**config.mk**
```make
export PLATFORM = ihp-sg13g2
export DESIGN_NAME = serial_subtractor
export DESIGN_NICKNAME = d
export VERILOG_FILES = /design/src/rtl/calc_pkg.sv /design/src/rtl/full_subtractor.sv /design/src/rtl/serial_subtractor.sv
export SDC_FILE = /design/constraint.sdc
export NUM_CORES = 1
export LEC_CHECK = 0
export BUFFER_PORTS_ARGS = -buffer_cell sg13g2_buf_2
export CELL_PAD_IN_SITES_DETAIL_PLACEMENT = 2
export CELL_PAD_IN_SITES_GLOBAL_PLACEMENT = 2
export CORE_UTILIZATION = 40
export CTS_CLUSTER_SIZE = 6
export DETAILED_ROUTE_END_ITERATION = 16
export PLACE_DENSITY_LB_ADDON = 0.1
export SKIP_CTS_REPAIR_TIMING = 1
export SYNTH_ARGS = -nofsm -noshare
export SYNTH_HDL_FRONTEND = slang
export SYNTH_SLANG_ARGS = --single-unit
export TNS_END_PERCENT = 30
```
**constraint.sdc**
```tcl
create_clock -name clk_i -period 1.9 [get_ports clk_i]
set_input_delay 0.19 -clock clk_i [delete_from_list [all_inputs] [get_ports clk_i]]
set_output_delay 0.19 -clock clk_i [all_outputs]
set_load 0.03 [all_outputs]
```
**src/rtl/calc_pkg.sv**
```systemverilog
// rtl/calc_pkg.sv - shared calculator datapath types and constants
package calc_pkg;

  // Default operand width shared by the adder chain and the serial subtractor
  localparam int CALC_WIDTH = 8;

  // Serial subtractor sequencing states
  typedef enum logic {
    IDLE = 1'b0,
    RUN  = 1'b1
  } sub_state_t;

endpackage

```
**src/rtl/full_subtractor.sv**
```systemverilog
// rtl/full_subtractor.sv - one-bit full subtractor (difference and borrow-out)
module full_subtractor (
  input  logic a_i,
  input  logic b_i,
  input  logic bin_i,
  output logic d_o,
  output logic bout_o
);

  // Borrow is generated when b exceeds a, or propagated when a and b are equal
  always_comb begin
    d_o    = a_i ^ b_i ^ bin_i;
    bout_o = (~a_i & b_i) | (~(a_i ^ b_i) & bin_i);
  end

endmodule

```
**src/rtl/serial_subtractor.sv**
```systemverilog
// rtl/serial_subtractor.sv - bit-serial a-b, LSB first; optional SERIAL_SUB_OVERFLOW_EN adds overflow_o
module serial_subtractor
  import calc_pkg::*;
#(
  parameter int WIDTH = CALC_WIDTH
) (
  input  logic             clk_i,
  input  logic             rst_ni,
  input  logic             start_i,
  input  logic [WIDTH-1:0] a_i,
  input  logic [WIDTH-1:0] b_i,
  output logic             busy_o,
  output logic             done_o,
  output logic [WIDTH-1:0] diff_o,
  output logic             borrow_o
`ifdef SERIAL_SUB_OVERFLOW_EN
  ,
  output logic             overflow_o
`endif
);

  localparam int            CW   = (WIDTH > 1) ? $clog2(WIDTH) : 1;
  localparam logic [CW-1:0] LAST = CW'(WIDTH - 1);

  sub_state_t       state;
  logic [WIDTH-1:0] a_sh;
  logic [WIDTH-1:0] b_sh;
  // Only the low WIDTH-1 result bits need storage; the MSB comes straight
  // from the full subtractor on the final edge.
  logic [WIDTH-2:0] r_sh;
  logic [WIDTH-1:0] r_next;
  logic             borrow_q;
  logic [CW-1:0]    cnt;
  logic             fs_d;
  logic             fs_bout;

`ifdef SERIAL_SUB_OVERFLOW_EN
  logic             a_msb_q;
  logic             b_msb_q;
`endif

  full_subtractor u_fs (
    .a_i    (a_sh[0]),
    .b_i    (b_sh[0]),
    .bin_i  (borrow_q),
    .d_o    (fs_d),
    .bout_o (fs_bout)
  );

  assign r_next = {fs_d, r_sh};

  // Sequencer: accept in IDLE, shift one bit per clock in RUN, publish on the last bit
  always_ff @(posedge clk_i or negedge rst_ni) begin
    if (!rst_ni) begin
      state    <= IDLE;
      a_sh     <= '0;
      b_sh     <= '0;
      r_sh     <= '0;
      borrow_q <= 1'b0;
      cnt      <= '0;
      busy_o   <= 1'b0;
      done_o   <= 1'b0;
      diff_o   <= '0;
      borrow_o <= 1'b0;
`ifdef SERIAL_SUB_OVERFLOW_EN
      a_msb_q    <= 1'b0;
      b_msb_q    <= 1'b0;
      overflow_o <= 1'b0;
`endif
    end else begin
      done_o <= 1'b0;
      case (state)
        IDLE: begin
          if (start_i) begin
            a_sh     <= a_i;
            b_sh     <= b_i;
            r_sh     <= '0;
            borrow_q <= 1'b0;
            cnt      <= '0;
            busy_o   <= 1'b1;
            state    <= RUN;
`ifdef SERIAL_SUB_OVERFLOW_EN
            a_msb_q  <= a_i[WIDTH-1];
            b_msb_q  <= b_i[WIDTH-1];
`endif
          end
        end
        RUN: begin
          a_sh     <= {1'b0, a_sh[WIDTH-1:1]};
          b_sh     <= {1'b0, b_sh[WIDTH-1:1]};
          r_sh     <= r_next[WIDTH-1:1];
          borrow_q <= fs_bout;
          cnt      <= cnt + 1'b1;
          if (cnt == LAST) begin
            state    <= IDLE;
            busy_o   <= 1'b0;
            done_o   <= 1'b1;
            diff_o   <= r_next;
            borrow_o <= fs_bout;
`ifdef SERIAL_SUB_OVERFLOW_EN
            // Signed overflow: operand signs differ and the result sign left a's
            overflow_o <= (a_msb_q ^ b_msb_q) & (fs_d ^ a_msb_q);
`endif
          end
        end
        default: state <= IDLE;
      endcase
    end
  end

endmodule

```
==> results of run 1 <==
==> worst register-to-register path, stage delays in order, from the launching register on <==
cell and delay [ns]:
dfrbpq_1 0.23, nand4_1 0.36, buf_1 0.25, mux2_1 0.17
==> cells by family after synthesis <==
kind of cell / count (synthesis) / share of synthesized area [%]
AND/OR/NAND/NOR: 51 / 13.5
AO/OA/AOI/OAI: 47 / 14.3
flip-flops: 39 / 61.8
buffers and inverters: 20 / 4.93
multiplexers: 6 / 3.52
XOR/XNOR: 4 / 1.88
==> synth_stat cells <==
| cell type | number | area, um2 |
|---|---|---|
| a22oi_1 | 1 | 10.8 |
| mux2_1 | 6 | 109 |
| nand2_1 | 24 | 174 |
| buf_1 | 9 | 65.3 |
| nor2_1 | 2 | 14.5 |
| nand3_1 | 5 | 45.4 |
| a21oi_1 | 16 | 145 |
| a21o_1 | 4 | 50.8 |
| xnor2_1 | 3 | 43.5 |
| nor3_1 | 3 | 27.2 |
| o21ai_1 | 26 | 236 |
| buf_4 | 1 | 14.5 |
| nand4_1 | 1 | 10.9 |
| buf_8 | 1 | 23.6 |
| dfrbpq_1 | 39 | 1910 |
| nor2b_1 | 1 | 9.07 |
| and2_1 | 15 | 136 |
| inv_1 | 9 | 49.0 |
| xor2_1 | 1 | 14.5 |
==> area by class of cell <==
type	count	area share, %
timing repair buffer	47	11.2
sequential	39	54.3
inverter	9	1.39
clock buffer	9	3.72
multi-input combinational	108	29.2
clock inverter	1	0.155
==> per-layer routing <==
metal / part of all wire (%) / vias up
Metal5: 0 / -
Metal4: 0.58 / 0
Metal3: 44 / 6
Metal2: 55 / 607
Metal1: - / 684
==> through the flow <==
stage | hold WS [ns] | instance area, um2
final | 0.145 | 3520
after global placement | 0.271 | 3380
after floorplan | 0.263 | 3090
after global routing | 0.131 | 3520
after detailed placement | 0.279 | 3380
after CTS | 0.142 | 3520
==> state kept, by name, summed over array words and instances, names as in the netlist <==
register and count:
diff_o 8, a_sh 8, cnt 3, busy_o 1, b_sh 8, borrow_o 1
state 1, r_sh 7, done_o 1, borrow_q 1
==> power by group through the flow <==
| stage | Combinational (W) | Sequential (W) | Clock [W] |
|---|---|---|---|
| after CTS | 0.000678 | 0.00171 | 0.000372 |
| after floorplan | 0.000390 | 0.00177 | 0 |
| final | 0.000663 | 0.00170 | 0.000360 |
| after global placement | 0.000636 | 0.00171 | 0 |
| after detailed placement | 0.000672 | 0.00172 | 0 |
| after global routing | 0.000744 | 0.00173 | 0.000404 |
==> how the worst max path moves through the flow <==
stage / start / end / slack (ns) / cells after the start
after floorplan: state / diff_o[1] / 1.07 / 4
after global placement: cnt[0] / diff_o[0] / 0.81 / 3
after detailed placement: cnt[0] / diff_o[0] / 0.78 / 3
after CTS: cnt[0] / diff_o[0] / 0.76 / 3
after global routing: cnt[0] / diff_o[0] / 0.67 / 3
final: cnt[0] / diff_o[0] / 0.78 / 3
==> results_dict.tcl, run 1 <==
set metrics [dict create \
    synth_cell_types 19 \
    fin_tns_setup_ns 0 \
    grt_usage_pct 5.70 \
    synth_cells 167 \
    cts.sinks 39 \
    critPathCaptureType "flip-flop" \
    antenna_found_initial 0 \
    synth_seq_cells 39 \
    wl_metal3_um 2590 \
    dp_slack_ns 0.779 \
    post-route-drc-count 0 \
    seqCellArea_um2 1910 \
    leakage_nw 243 \
    fin_skew_ns 0.00300 \
    die_area_um2 15100 \
    final_nets 233 \
    synth_area_per_cell_um2 18.5 \
    syn-num-nets 186 \
    slowest_stage "nand4_1" \
    yosysWarnings 1 \
    layout.cells.non_filler 213 \
    dr.first_iter.drc_count 49 \
    drive_gt1_share_pct 17.8 \
    hpwl_um 4400 \
    netlist_area_um2 3090 \
    path_delay_family "simple AND/OR/NAND/NOR gates" \
    seqPwrFrac_pct 62.4 \
    start_util_pct 42.5 \
    holdCritPathClass "primary input to flip-flop" \
    cp_data_arrival_time_ns 1.23 \
    min-delay-start "a_i[7]" \
    clk_pin_slew_ns 0.04 \
    fin_util_pct 48.4 \
    dp.cells 203 \
    status "completed" \
    cts.path.max_buffers 2 \
    dr_wl_metal4_um 34 \
    p_clk_share_pct 13.2 \
    area_growth_pct 13.8 \
    wl_um 5830 \
    total_power_w 0.00272 \
    die_x_um 123 \
    grt_pass1_wl_um 9370 \
    worst_slew_pin_slew_ns 0.376 \
    cts_htree_levels 3 \
    use_metal2_pct 14.8 \
    power_per_cell_area_nw_per_um2 775 \
    n_tap_cell 0 \
    wl_per_cell_um 27.4 \
    p_switching_w 0.000702 \
    ant_nets 0 \
    r2r_end "diff_o[0]" \
    cap_violations 0 \
    p_int_w 0.00202 \
    overflow 0 \
    ir_drop_v 0.00491 \
    whs_endpoint "a_sh[7]" \
    slew_headroom_pct 85.0 \
    multiInputGateArea_um2 1030 \
    critical_path.max_stage_delay_ns 0.36 \
    setup_viol 0 \
    grt_max_degree 9 \
    cts_tree "done" \
    firstDrtPassIters 4 \
    final_cell_mix "dfrbpq_1, buf_2, o21ai_1" \
    fin_crit_ns 1.12 \
    path_cells "nand4_1, buf_1, mux2_1" \
    top_usage_layer "Metal2" \
    hold_viol_final 0 \
    whs_path_depth 3 \
    start_kind "flip-flop" \
    dr_total_vias 1297 \
    max_freq_mhz 893 \
    finalCritPeriodShare_pct 58.9 \
    root_buffer "buf_4" \
    timing.critical_path.buf_inv 1 \
    final-max-slew-violation-count 0 \
    crit_type "flip-flop to flip-flop" \
    diodes 0 \
    io_pins 30 \
    final_common_cell "dfrbpq_1" \
    sw_frac_of_total_pct 25.8 \
    nFillCells 473 \
    cts_buffers 9 \
    ff2ff_setup_slack_ns 0.78 \
    clk_latency_ns 0.23 \
    drv_fanout 0 \
    combPwrFrac_pct 24.3 \
    cp.required_ns 2.01 \
    via_per_inst 6.09 \
    grtUsagemetal4_pct 0 \
    fp.dieH_um 123 \
    wl_metal2_um 3210 \
    num_rows 22 \
    place_congestion 0.480 \
    r2r.worst_path.cells 3 \
    crit_path_max_fanout 8 \
    rsz0062_at_grt "no" \
    setup_slack_ns 0.781 \
    seq_area_frac_synth_pct 61.8 \
    portBuffers 29 \
    core_area_um2 7260 \
    reg2reg_from "cnt[0]" \
    use_metal3_pct 8.77 \
    grt_pass1_vias 1449 \
]
(Power assumes the default switching activity.)
==> run 2, diff against run 1 <==
--- a/config.mk
+++ b/config.mk
@@ -5,10 +5,11 @@
 export SDC_FILE = /design/constraint.sdc
 export NUM_CORES = 1
 export LEC_CHECK = 0
+export ABC_AREA = 1
 export BUFFER_PORTS_ARGS = -buffer_cell sg13g2_buf_2
 export CELL_PAD_IN_SITES_DETAIL_PLACEMENT = 2
 export CELL_PAD_IN_SITES_GLOBAL_PLACEMENT = 2
-export CORE_UTILIZATION = 40
+export CORE_UTILIZATION = 37
 export CTS_CLUSTER_SIZE = 6
 export DETAILED_ROUTE_END_ITERATION = 16
 export PLACE_DENSITY_LB_ADDON = 0.1
==> constraint.sdc (replaced) <==
create_clock -name clk_i -period 1.13 [get_ports clk_i]
set_input_delay 0.113 -clock clk_i [delete_from_list [all_inputs] [get_ports clk_i]]
set_output_delay 0.113 -clock clk_i [all_outputs]
set_load 0.03 [all_outputs]
==> run 2 against run 1 <==
Compared with the run above: cell area fell by 0.88%; sequential share of layout area rose by 0.48 points; worst setup slack worse by 0.66 ns; utilization shrank 4.2 points; routed wire length grew 3.4%; non-clock buffer count is 1 lower; total power increased by 59%; largest cell class unchanged; highest routed layer unchanged.
==> results_dict.tcl, run 2 <==
set metrics [dict create \
    status "completed" \
    drive_gt1_share_pct 20.4 \
    cts.path.max_buffers 2 \
    synth-simple-area-share_pct 24.9 \
    overflow 0 \
    die_area_um2 15900 \
    drv_fanout 0 \
    synth_top_area_share_pct 62.1 \
    cts.sinks 39 \
    synth_cell_types 17 \
    wl_per_cell_um 26.2 \
    grt_pass1_vias 1523 \
    critPathCaptureType "flip-flop" \
    setup_slack_ns 0.122 \
    netlist_area_um2 3080 \
    grt_max_degree 9 \
    dp_slack_ns 0.115 \
    synth_comb_area_leader "simple AND/OR/NAND/NOR gates" \
    fin_tns_setup_ns 0 \
    synth.most_common_cell "nand2_1" \
    synth.largest_area_cell "dfrbpq_1" \
    syn-num-nets 199 \
    dr_wl_metal4_um 14 \
    n_tap_cell 0 \
    wl_um 6030 \
    portBuffers 29 \
    cap_violations 0 \
    num_rows 23 \
    wl_metal3_um 2490 \
    grt_pass1_wl_um 9620 \
    final_common_cell "nand2_1" \
    synth_compound_area_share_pct 5.66 \
    cp.required_ns 1.22 \
    place_congestion 0.472 \
    worst_slew_pin_slew_ns 0.230 \
    area_growth_pct 13.3 \
    ant_nets 0 \
    root_buffer "buf_4" \
    core_area_um2 7890 \
    max_freq_mhz 992 \
    setup_viol 0 \
    synth_commonest_cells "nand2_1, dfrbpq_1, nand3_1, o21ai_1, inv_1" \
    ff2ff_setup_slack_ns 0.12 \
    post-route-drc-count 0 \
    topRoutingLayerUsed "Metal4" \
    start_util_pct 39.0 \
    final-max-slew-violation-count 0 \
    seq_area_frac_synth_pct 62.1 \
    muxShareOfSynthArea_pct 0 \
    rsz0062_at_grt "no" \
    fp.dieH_um 126 \
    clk_latency_ns 0.23 \
    slew_headroom_pct 90.8 \
    diodes 0 \
    start_kind "flip-flop" \
    hpwl_um 4700 \
    hold_viol_final 0 \
    synth_ff_type "dfrbpq_1" \
    fin_skew_ns 0.00443 \
    dr_total_vias 1336 \
    fin_crit_ns 1.01 \
    final_nets 250 \
    slowest_stage "dfrbpq_1" \
    path_delay_family "simple AND/OR/NAND/NOR gates" \
    clk_pin_slew_ns 0.04 \
    io_pins 30 \
    synth_seq_cells 39 \
    grt_usage_pct 5.67 \
    crit_type "flip-flop to flip-flop" \
    crit_path_max_fanout 8 \
    cts_buffers 9 \
    path_cells "nor2_2, buf_1, nand2_1, o21ai_1" \
    die_x_um 126 \
    synth_area_leaders "dfrbpq_1, nand2_1, nand3_1" \
    synth_cells 180 \
    wl_metal2_um 3530 \
    cp_data_arrival_time_ns 1.10 \
    cts_tree "done" \
    dr.first_iter.drc_count 46 \
    yosysWarnings 1 \
    cts_htree_levels 3 \
    finalCritPeriodShare_pct 89.2 \
    timing.critical_path.buf_inv 1 \
    holdCritPathClass "primary input to flip-flop" \
    via_per_inst 5.81 \
    reg.largest.list "a_sh x8, b_sh x8, diff_o x8" \
    synth_area_per_cell_um2 17.1 \
    synth_xor_area_share_pct 0 \
    critical_path.max_stage_delay_ns 0.29 \
    leakage_nw 286 \
    final_cell_mix "nand2_1, dfrbpq_1, buf_2" \
    antenna_found_initial 0 \
    firstDrtPassIters 4 \
    ir_drop_v 0.0107 \
    power_per_cell_area_nw_per_um2 1240 \
]
[run 2: per-stage QoR]
step,cell area [um2],power (W),util (%),cells,hold WS (ns)
finish,3490,0.00432,44.2,230,0.0631
global route,3490,0.00458,44.2,230,0.0470
CTS,3490,0.00437,44.2,230,0.0580
detailed placement,3350,0.00376,42.5,220,0.285
global placement,3350,0.00369,42.5,220,0.277
floorplan,3080,0.00344,-,180,0.210
[run 2: cell type report]
class | count | area (um2)
Clock buffer | 9 | 131
Clock inverter | 1 | 5.44
Fill cell | 525 | 4400
Inverter | 16 | 107
Multi-Input combinational cell | 119 | 940
Sequential cell | 39 | 1910
Timing Repair Buffer | 46 | 392
[run 2: logic make-up after synthesis]
kind of cell           after synthesis
buffers and inverters               22
AOI/OAI and AO/OA                   19
DFF                                 39
and+or+nand+nor                    100
[run 2: worst paths after layout]
kind / startpoint / end / cells after the start
min in group asynchronous: rst_ni / b_sh[6] / 1
max in group asynchronous: rst_ni / r_sh[3] / 3
hold reg to reg: diff_o[4] / diff_o[4] / 2
setup / recovery: state / r_sh[4] / 4
setup reg to reg: state / r_sh[4] / 4
hold / removal: b_i[7] / b_sh[7] / 3
[run 2: worst min-delay path, stage by stage]
cell     delay (ns)
buf_2          0.06
inv_1          0.03
o21ai_1        0.06
[run 2: per-layer routing]
| metal | GRT usage (%) | up-vias |
|---|---|---|
| Metal2 | 14.7 | 627 |
| Metal5 | 0 | - |
| Metal1 | - | 703 |
| Metal4 | 0 | 0 |
| Metal3 | 8.69 | 6 |
[run 2: power breakdown]
group          total [W]  switching (W)  internal, W
clock           0.000598       0.000303     0.000294
sequential       0.00279       0.000202      0.00259
combinational   0.000935       0.000602     0.000333
total            0.00432        0.00111      0.00321
==> run 3, diff against run 2 <==
--- a/config.mk
+++ b/config.mk
@@ -9,7 +9,7 @@
 export BUFFER_PORTS_ARGS = -buffer_cell sg13g2_buf_2
 export CELL_PAD_IN_SITES_DETAIL_PLACEMENT = 2
 export CELL_PAD_IN_SITES_GLOBAL_PLACEMENT = 2
-export CORE_UTILIZATION = 37
+export CORE_UTILIZATION = 35
 export CTS_CLUSTER_SIZE = 6
 export DETAILED_ROUTE_END_ITERATION = 16
 export PLACE_DENSITY_LB_ADDON = 0.1
==> run 3 against run 2 <==
Compared with the run above: cell area grew 0.16%; worst setup slack gained 0.037 ns; critical endpoint is now diff_o[1]; largest cell class unchanged; fmax grew 3.9%; count of clock-buffer cells in the layout is the same; total power is essentially flat; clock power grew 2%; sequential power is essentially flat; hold slack gained 0.0025 ns; largest power group unchanged; sequential cell count is the same; critical path depth grew 1; clock skew is essentially flat.
==> results_dict.tcl, run 3 (synthesis gave the netlist of run 2 again) <==
set metrics [dict create \
    cts_buffers 9 \
    leakage_nw 316 \
    drive_gt1_share_pct 20.4 \
    dp_slack_ns 0.165 \
    r2r.worst_path.cells 5 \
    hold_viol_final 0 \
    nFillCells 590 \
    grt_pass1_vias 1468 \
    n_tap_cell 0 \
    hpwl_um 4500 \
    setup_slack_ns 0.159 \
    clk_pin_slew_ns 0.04 \
    grt_usage_pct 5.26 \
    ir_drop_v 0.0142 \
    wl_per_cell_um 25.6 \
    final_cell_mix "nand2_1, dfrbpq_1, buf_2" \
    diodes 0 \
    timing.hold.ws_ns 0.0656 \
    crit_type "flip-flop to flip-flop" \
    critPathCaptureType "flip-flop" \
    overflow 0 \
    ant_nets 0 \
    max_freq_mhz 1030 \
    fp.dieH_um 129 \
    post-route-drc-count 0 \
    die_area_um2 16600 \
    use_metal2_pct 13.9 \
    wl_um 5880 \
    top_usage_layer "Metal2" \
    dr.first_iter.drc_count 55 \
    rsz0062_at_grt "no" \
    grt_max_degree 9 \
    status "completed" \
    num_rows 24 \
    setup_viol 0 \
    slew_headroom_pct 92.1 \
    place_congestion 0.467 \
    cts.path.max_buffers 2 \
    reg.largest.list "a_sh x8, b_sh x8, diff_o x8" \
    grt_pass1_wl_um 9380 \
    whs_path_depth 3 \
    grtUsagemetal4_pct 0 \
    start_kind "flip-flop" \
    final_nets 250 \
    cap_violations 0 \
    finalCritPeriodShare_pct 85.9 \
    via_per_inst 5.61 \
    final-max-slew-violation-count 0 \
    use_metal3_pct 7.83 \
    fin_skew_ns 0.00407 \
    io_pins 30 \
    core_area_um2 8450 \
    firstDrtPassIters 4 \
    start_util_pct 36.4 \
    drv_fanout 0 \
    cts.sinks 39 \
    ff2ff_setup_slack_ns 0.16 \
    power_per_cell_area_nw_per_um2 1240 \
    dr_total_vias 1290 \
    total_power_w 0.00432 \
    fin_crit_ns 0.971 \
    root_buffer "buf_4" \
    final_common_cell "nand2_1" \
    antenna_found_initial 0 \
    worst_slew_pin_slew_ns 0.197 \
    cp_data_arrival_time_ns 1.06 \
    clk_latency_ns 0.22 \
    cts_htree_levels 3 \
    portBuffers 29 \
    cp.required_ns 1.22 \
    crit_path_max_fanout 8 \
    area_growth_pct 13.5 \
    die_x_um 129 \
    cts_tree "done" \
    holdCritPathClass "primary input to flip-flop" \
    fin_util_pct 41.3 \
    fin_tns_setup_ns 0 \
]
[run 3: per-stage QoR]
stage,cell area (um2),std cells
2_1_floorplan,3080,180
3_3_place_gp,3350,220
3_5_place_dp,3350,220
4_1_cts,3490,230
5_1_grt,3490,230
6_report,3490,230
[run 3: layout make-up]
type	count	area, um2	area share [%]
timing repair buffer	46	397	11.4
multi-input combinational	119	940	26.9
clock inverter	1	5.44	0.156
inverter	16	107	3.07
sequential	39	1910	54.7
clock buffer	9	131	3.74
[run 3: critical path: stages, from the launching register on]
cell and delay (ns):
dfrbpq_1 0.30, inv_8 0.05, nor2_2 0.10, nand2_2 0.11, buf_1 0.17, o21ai_1 0.11
[run 3: worst paths after layout]
path                               from   endpoint
worst max-delay path              state  diff_o[1]
worst min-delay path             a_i[7]    a_sh[7]
worst max register to register    state  diff_o[1]
worst min register to register  r_sh[6]    r_sh[6]
max in group asynchronous        rst_ni    a_sh[7]
min in group asynchronous        rst_ni    b_sh[4]
[run 3: per-layer routing]
metal   wire (um)  vias up
Metal1          -      698
Metal4         13        0
Metal5          0        -
Metal2       3300      588
Metal3       2570        4
[run 3: power by group]
group          switching [W]  total, W  internal (W)
Combinational       0.000595  0.000928      0.000333
Sequential          0.000192   0.00278       0.00259
Clock               0.000317  0.000612      0.000295
